--- config.mk ---
export PLATFORM = ihp-sg13g2
export DESIGN_NAME = bram_capture_flat
export DESIGN_NICKNAME = d
export VERILOG_FILES = /design/src/rtl/bram_capture_if.sv /design/src/rtl/bram_capture.sv /design/src/flat_wrapper.sv
export SDC_FILE = /design/constraint.sdc
export NUM_CORES = 2
export LEC_CHECK = 0
export ABC_AREA = 1
export BUFFER_PORTS_ARGS = -buffer_cell sg13g2_buf_2
export CORE_UTILIZATION = 45
export CTS_CLUSTER_DIAMETER = 100
export CTS_CLUSTER_SIZE = 7
export DETAILED_ROUTE_END_ITERATION = 6
export PLACE_DENSITY = 0.63
export SETUP_SLACK_MARGIN = 0.4
export SLEW_MARGIN = 25
export SYNTH_ARGS = -nofsm -noshare
export SYNTH_HDL_FRONTEND = slang
export SYNTH_SLANG_ARGS = --single-unit
--- constraint.sdc ---
create_clock -name i_clock -period 1.8 [get_ports i_clock]
set_clock_uncertainty 0.1 [all_clocks]
set_input_delay 0.27 -clock i_clock [delete_from_list [all_inputs] [get_ports i_clock]]
set_output_delay 0.27 -clock i_clock [all_outputs]
set_load 0.03 [all_outputs]
--- src/rtl/bram_capture_if.sv ---
// Bus bundle for bram_capture: capture-side input, software read path and status outputs.
interface bram_capture_if #(
  parameter int DATA_WIDTH    = 64,
  parameter int RAM_ADDR_NBIT = 5
);
  logic                     i_enable;
  logic                     i_valid;
  logic [DATA_WIDTH-1:0]    i_data;
  logic                     i_read_enable;
  logic [RAM_ADDR_NBIT-1:0] i_read_address;
  logic [DATA_WIDTH-1:0]    o_read_data;
  logic                     o_read_valid;
  logic [RAM_ADDR_NBIT:0]   o_write_count;
  logic                     o_capturing;
  logic                     o_full;

  modport master (
    output i_enable, i_valid, i_data, i_read_enable, i_read_address,
    input  o_read_data, o_read_valid, o_write_count, o_capturing, o_full
  );

  modport slave (
    input  i_enable, i_valid, i_data, i_read_enable, i_read_address,
    output o_read_data, o_read_valid, o_write_count, o_capturing, o_full
  );
endinterface

--- src/rtl/bram_capture.sv ---
// Capture buffer: fills a simple dual-port RAM with valid words after enable rises.
// Define BRAM_TRIGGER_EN to require i_data[7:0]==TRIG_PATTERN before capture starts.
module bram_capture #(
  parameter int          DATA_WIDTH    = 64,
  parameter int          RAM_ADDR_NBIT = 5,
  parameter logic [7:0]  TRIG_PATTERN  = 8'h1E
) (
  input logic            i_clock,
  input logic            i_reset,
  bram_capture_if.slave  bus
);

  localparam int DEPTH = 2 ** RAM_ADDR_NBIT;
  localparam logic [RAM_ADDR_NBIT:0] LAST_COUNT = (RAM_ADDR_NBIT + 1)'(DEPTH - 1);

`ifdef BRAM_TRIGGER_EN
  localparam bit TRIG_EN = 1'b1;
`else
  localparam bit TRIG_EN = 1'b0;
`endif

  typedef enum logic [1:0] {IDLE, ARMED, CAPTURE, FULL} state_e;

  state_e                   state_q, state_d;
  logic                     en_prev_q;
  logic [RAM_ADDR_NBIT:0]   count_q, count_d;
  logic                     wr_en;
  logic [RAM_ADDR_NBIT-1:0] wr_addr;
  logic                     en_rise;
  logic                     trig_hit;

  logic [DATA_WIDTH-1:0]    mem_q [DEPTH];
  logic [DATA_WIDTH-1:0]    rd_data_q;
  logic                     rd_vld_q;

  assign en_rise  = bus.i_enable && !en_prev_q;
  assign trig_hit = bus.i_valid && (!TRIG_EN || (bus.i_data[7:0] == TRIG_PATTERN));
  // The count doubles as the write pointer; it never wraps because FULL stops writes.
  assign wr_addr  = count_q[RAM_ADDR_NBIT-1:0];

  always_ff @(posedge i_clock) begin
    if (i_reset) begin
      state_q   <= IDLE;
      en_prev_q <= 1'b0;
      count_q   <= '0;
    end else begin
      state_q   <= state_d;
      en_prev_q <= bus.i_enable;
      count_q   <= count_d;
    end
  end

  always_comb begin
    state_d = state_q;
    case (state_q)
      IDLE:    if (en_rise) state_d = ARMED;
      ARMED, CAPTURE: begin
        if (!bus.i_enable)  state_d = IDLE;
        else if (wr_en)     state_d = (count_q == LAST_COUNT) ? FULL : CAPTURE;
      end
      FULL:    if (!bus.i_enable) state_d = IDLE;
      default: state_d = IDLE;
    endcase
  end

  always_comb begin
    wr_en   = 1'b0;
    count_d = count_q;
    case (state_q)
      IDLE:    if (en_rise) count_d = '0;
      ARMED:   wr_en = bus.i_enable && trig_hit && !i_reset;
      CAPTURE: wr_en = bus.i_enable && bus.i_valid && !i_reset;
      default: wr_en = 1'b0;
    endcase
    if (wr_en) count_d = count_q + 1'b1;
  end

  // RAM write port, no reset so it maps onto block RAM.
  always_ff @(posedge i_clock) begin
    if (wr_en) mem_q[wr_addr] <= bus.i_data;
  end

  // Registered read port; read-first against a same-cycle write by construction.
  always_ff @(posedge i_clock) begin
    if (i_reset) begin
      rd_data_q <= '0;
      rd_vld_q  <= 1'b0;
    end else begin
      rd_vld_q <= bus.i_read_enable;
      if (bus.i_read_enable) rd_data_q <= mem_q[bus.i_read_address];
    end
  end

  assign bus.o_read_data   = rd_data_q;
  assign bus.o_read_valid  = rd_vld_q;
  assign bus.o_write_count = count_q;
  assign bus.o_capturing   = (state_q == CAPTURE);
  assign bus.o_full        = (state_q == FULL);

endmodule
--- src/flat_wrapper.sv ---
// flat-port wrapper written by rule: the top's interface ports become plain ports
module bram_capture_flat 
#(
  parameter int          DATA_WIDTH    = 64,
  parameter int          RAM_ADDR_NBIT = 5,
  parameter logic [7:0]  TRIG_PATTERN  = 8'h1E
)
  (i_clock, i_reset, bus_i_enable, bus_i_valid, bus_i_data, bus_i_read_enable, bus_i_read_address, bus_o_read_data, bus_o_read_valid, bus_o_write_count, bus_o_capturing, bus_o_full);
  bram_capture_if #(.DATA_WIDTH(DATA_WIDTH), .RAM_ADDR_NBIT(RAM_ADDR_NBIT)) bus_i ();
  input logic i_clock;
  input logic i_reset;
  input wire logic [$bits(bus_i.i_enable)-1:0] bus_i_enable;
  input wire logic [$bits(bus_i.i_valid)-1:0] bus_i_valid;
  input wire logic [$bits(bus_i.i_data)-1:0] bus_i_data;
  input wire logic [$bits(bus_i.i_read_enable)-1:0] bus_i_read_enable;
  input wire logic [$bits(bus_i.i_read_address)-1:0] bus_i_read_address;
  output wire logic [$bits(bus_i.o_read_data)-1:0] bus_o_read_data;
  output wire logic [$bits(bus_i.o_read_valid)-1:0] bus_o_read_valid;
  output wire logic [$bits(bus_i.o_write_count)-1:0] bus_o_write_count;
  output wire logic [$bits(bus_i.o_capturing)-1:0] bus_o_capturing;
  output wire logic [$bits(bus_i.o_full)-1:0] bus_o_full;
  assign bus_i.i_enable = bus_i_enable;
  assign bus_i.i_valid = bus_i_valid;
  assign bus_i.i_data = bus_i_data;
  assign bus_i.i_read_enable = bus_i_read_enable;
  assign bus_i.i_read_address = bus_i_read_address;
  assign bus_o_read_data = bus_i.o_read_data;
  assign bus_o_read_valid = bus_i.o_read_valid;
  assign bus_o_write_count = bus_i.o_write_count;
  assign bus_o_capturing = bus_i.o_capturing;
  assign bus_o_full = bus_i.o_full;
  bram_capture #(.DATA_WIDTH(DATA_WIDTH), .RAM_ADDR_NBIT(RAM_ADDR_NBIT), .TRIG_PATTERN(TRIG_PATTERN)) u_core (.i_clock(i_clock), .i_reset(i_reset), .bus(bus_i));
endmodule
After elaboration in Yosys (flattened, before gate mapping)

Memory sizes are Yosys's and may differ from the RTL's. A register that Yosys moved wholly into a read port is not among the register bits.
Cells that the tools add are included.

Register bits: 10
Memory bits (writable): 2,048
Bits of input ports: 74
Output and inout port bits: 73
Word-level logic and storage cells: 36
Memories: 1

Memories:

| memory       | depth | bits a word | read ports | clocked after Yosys merged registers in | write ports | RTL line           | text |
|---|---|---|---|---|---|---|---|
| u_core.mem_q | 32    | 64          | 1          | 1                                       | 1           | bram_capture.sv:32 | `logic [DATA_WIDTH-1:0] mem_q [DEPTH];` |

$add $sub $neg: 1
Equality and inequality tests: 7
Multiplexer cells: 12
Reduce and logical (&&, ||, !) cells: 11

Operators by type and width:

| operator            | count |
|---|---|
| $mux 6              | 3 |
| $mux 2              | 4 |
| $add 6x1->6 const B | 1 |
| $eq 6x5->1 const B  | 1 |
| $pmux 2 s3          | 1 |
| $eq 2x2->1 const B  | 2 |
| $mux 1              | 4 |
| $reduce_bool 2->1   | 2 |
| $logic_and 1x1->1   | 3 |
| $ne 3x2->1 const B  | 1 |
| $reduce_and 3->1    | 1 |
| $eq 2x1->1 const B  | 1 |
| $logic_not 1->1     | 2 |
| $logic_not 2->1     | 1 |
| $ne 2x1->1 const B  | 1 |
| $ne 2x2->1 const B  | 1 |
| $reduce_and 2->1    | 1 |
| $reduce_or 2->1     | 1 |

Longest topological paths before layout

Word-level depth: 6
Depth in mapped cells: 15
Depth with buffers taken out: 11

Least setup slack after synthesis

Ideal clock, no wire load.

Path kind: input to register
Start point: in i_reset
End point: mem u_core.mem_q[20][48]
Setup time: 0.126 ns
Data arrival time: 1.310 ns
Data required time: 1.574 ns
Path slack: 0.264 ns
Stages on the path: 15
Buffers on the path: 5
Cell sequence: buf_8 inv_4 nand2_1 nor2_2 buf_8 inv_8 nor2_2 inv_4 nor3_2 nand2_2 buf_4 buf_16 buf_8 nand2_2 o21ai_1

Longest elaborated chain between the ends: 5

RTL lines:

| element                      | RTL line                               | text |
|---|---|---|
| start, declared              | flat_wrapper.sv:11                     | `input logic i_reset;` |
| $logic_not 1->1              | bram_capture.sv:71, bram_capture.sv:72 |  |
| $logic_and 1x1->1            | bram_capture.sv:71, bram_capture.sv:72 |  |
| $mux 1                       | n/a                                    |  |
| $mux 1                       | bram_capture.sv:80                     | `if (wr_en) mem_q[wr_addr] <= bus.i_data;` |
| $mux 1 (not written as such) | bram_capture.sv:80                     |  |
| end, declared                | bram_capture.sv:32                     |  |

Every way passes these cells.

Worst setup path in the final report

Start point: reg u_core.state_q[0]
End point: mem u_core.mem_q[14][8]

Longest elaborated chain between the ends: 5
Elaborated cells on any way between the ends: 6
Classes of those cells: eq/ne: 2; mux: 3; reduce/logical: 1

RTL lines:

| element                                  | RTL line           | text |
|---|---|---|
| start, declared                          | bram_capture.sv:24 | `state_e state_q, state_d;` |
| start signal, assigned                   | bram_capture.sv:47 | `state_q <= state_d;` |
| $eq 2x2->1 or $eq 2x1->1 (tied branches) | bram_capture.sv:69 | `case (state_q)` |
| $reduce_or 2->1 (no line) *              | n/a                |  |
| $mux 1 *                                 | n/a                |  |
| $mux 1 *                                 | bram_capture.sv:80 |  |
| $mux 1 (not written as such) *           | bram_capture.sv:80 |  |

Every way passes the cells marked *; elsewhere a longest branch is shown, timed or not.

==> flow_metrics.tcl <==
set metrics [dict create \
    status "finished with violations" \
    violations "max-fanout violations, negative setup slack" \
    synth_cell_types 26 \
    dr_wl_metal4_mm 20.8 \
    synth_top_area_share_pct 54.6 \
    power_density_nw_per_um2 479 \
    avgSynthCellArea_um2 16.0 \
    initial_core_util_pct 45.3 \
    start_kind "flop" \
    dr_wl_metal3_mm 219 \
    critical_path_buf_inv_count 8 \
    drt_pre_antenna_iters 5 \
    fin_hold_ws_ns 0.142 \
    min_path_cells 5 \
    insertion_delay_ns 0.47 \
    worstRegToRegCells 15 \
    die_h_um 685 \
    num_tap_cells 0 \
    antenna_found_initial 2 \
    critPathMostFrequentCell "buf_8" \
    synth_cells 11900 \
    port_buffers 146 \
    fmaxAchievable_mhz 528 \
    htree_num_levels 6 \
    wl_per_cell_um 30.5 \
    setup_viol_count_final 766 \
    yosys-top-cells-area "dfrbpq_1, nand2_1, o21ai_1, nand3_1, buf_16" \
    dieArea_um2 470000 \
    hold_path_end "u_core.bus.o_read_data[63]" \
    rsz0062_at_grt "true" \
    cts_tree "done" \
    r2r-end "u_core.mem_q[14][8]" \
    grt_max_degree 17 \
    final_nets 15700 \
    cts.sinks 2122 \
    area_delta_synth_final_pct 30.1 \
    first_global_vias 91400 \
    worstMarginPinSlew_ns 0.447 \
    critPathMaxStageDelay_ns 0.21 \
    rows 171 \
    cp_slowest_cell "dfrbpq_2" \
    hp-start "i_reset" \
    ir_worst_vdd_mv 20.3 \
    grt-ovfl-total 0 \
    fanout_violations 1 \
    num_vias 92500 \
    diodes 0 \
    cp.arrival_ns 2.12 \
    synth_area_um2 190000 \
    seq_area_frac_synth_pct 54.6 \
    io_pins 147 \
    drc_errors 0 \
    postLayoutCoreUtil_pct 59.0 \
    vias_per_cell 5.92 \
    yosysMostFrequentCell "nand2_1" \
    cts-buffers-inserted 386 \
    period_share_pct 105 \
    gp_congestion 0.481 \
    hold_viol_final 0 \
    hold_class "in -> reg" \
    slew-limit-headroom_pct 82.2 \
    die_w_um 685 \
    clk_pin_slew_ns 0.02 \
    crit_required_ns 2.02 \
    drive_gt1_share_pct 13.0 \
    endpoint_kind "flop" \
    clockBufferDepth 4 \
    cp_max_fo 8 \
    yosysWarnings 1 \
    layout_min_cycle_time_ns 1.90 \
    grt.total_usage_pct 12.5 \
    totalWireLength_mm 477 \
    max_cap_violations 0 \
    p_leak_nw 12600 \
    core_um2 420000 \
    drtIter0Drc 5586 \
    ant_nets 0 \
    slew_violations 0 \
    path_delay_family "buffers and inverters" \
    grt_pass1_wl_mm 696 \
    metal2Wirelength_mm 237 \
    ys.flop_type "dfrbpq_1" \
    yosysTopAreaCell "dfrbpq_1" \
    worstReg2RegStart "u_core.state_q[0]" \
    crit_type "reg -> reg" \
    post-dp-hpwl_mm 358 \
    yosys-top-cells-count "nand2_1, o21ai_1, dfrbpq_1" \
    finalWorstSetupSlack_ns -0.0956 \
    r2r_setup_slack_ns -0.1 \
    cp_cell_sequence "nand2b_2 > nand3_1 > nor2_2 > buf_8 > inv_8 > nor2_2 > inv_4 > buf_1 > nor3_2 > buf_8 > nand2_2 > buf_8 > buf_16 > buf_16 > o21ai_1" \
    clk_root_buffer_cell "buf_16" \
    synth-seq-cells 2122 \
]
layout by cell type (no fill, tap or decap), drive strengths merged:
cell type,Yosys,final
a21o,1,1
a21oi,475,475
a22oi,1,1
buf,1162,2752
dfrbpq,2122,2122
dlygate4sd3,0,62
inv,510,512
nand2,3347,3347
nand2b,82,82
nand3,1448,1448
nand3b,27,27
nand4,1,1
nor2,178,178
nor2b,75,75
nor3,17,17
o21ai,2420,2420
tiehi,1,2122
registers in the layout (all words and copies together), names as in the netlist:
name                      flops
u_core.mem_q               2048
u_core.bus.o_read_data       64
u_core.bus.o_write_count      6
u_core.state_q                2
u_core.bus.o_read_valid       1
u_core.en_prev_q              1
metrics by stage:
step           power (mW)  std cells  instance area (µm²)  setup TNS, ns  setup slack (ns)
3_5_place_dp         70.5      15000               218000         -45.99            -0.257
3_3_place_gp         70.5      15000               218000         -40.16            -0.271
4_1_cts               118      15600               243000         -0.727           -0.0371
5_1_grt               121      15600               248000        -205.03            -0.230
6_report              119      15600               248000         -25.67           -0.0956
2_1_floorplan        68.4      14000               207000              0             0.297
report_power, final:
part | internal (mW) | switching [mW]
combinational | 1.79 | 3.54
clock | 32.5 | 15.8
sequential | 64.8 | 0.244
total | 99.0 | 19.6
repair_timing:
item / in CTS / in global routing
setup buffers: 89 / 52
hold buffers: 62 / 0
setup endpoints to repair: 2068 / 2085
hold endpoints to repair: 324 / 0
pin swaps: 15 / 15
resized for setup: 373 / 347
cell families after synthesis:
group	count (synthesis)	share of synthesized area [%]
buf+inv	1672	10.1
other cells	1	0.00381
flops	2122	54.6
simple gates	5175	21.5
compound gates	2897	13.8
worst reg2reg max path, delay by kind of cell (launching register included):
kind                   cells  stage delay (ns)
and+or+nand+nor            6             0.63
DFF                        1             0.21
buffers and inverters      8             0.71
AOI/OAI and AO/OA          1             0.11
layer usage:
layer | track usage [%] | vias up | share of wire [%]
Metal1 | - | 46400 | -
Metal2 | 29.0 | 43300 | 50
Metal3 | 21.3 | 2818 | 46
Metal4 | 0.523 | 35 | 4.4
Metal5 | 0 | - | 0.057
area by class of cell:
type | count | area [µm²]
Clock buffer | 403 | 18300
Clock inverter | 2 | 16.3
Fill cell | 21600 | 172000
Inverter | 510 | 2810
Multi-Input combinational cell | 8072 | 67700
Sequential cell | 2122 | 104000
Tie cell | 2122 | 15400
Timing Repair Buffer | 2411 | 39500
how the worst max path moves through the flow:
stage / start / endpoint / slack, ns / cells after the start
floorplan: u_core.state_q[0] / u_core.mem_q[12][32] / 0.30 / 15
global placement: bus_i_read_address[1] / u_core.bus.o_read_data[15] / -0.27 / 11
detailed placement: bus_i_read_address[1] / u_core.bus.o_read_data[15] / -0.26 / 11
CTS: u_core.state_q[0] / u_core.mem_q[14][28] / -0.04 / 14
global route: u_core.state_q[0] / u_core.mem_q[12][35] / -0.23 / 15
finish: u_core.state_q[0] / u_core.mem_q[14][8] / -0.1 / 15
Note: power is estimated with default switching activity, not from simulation.
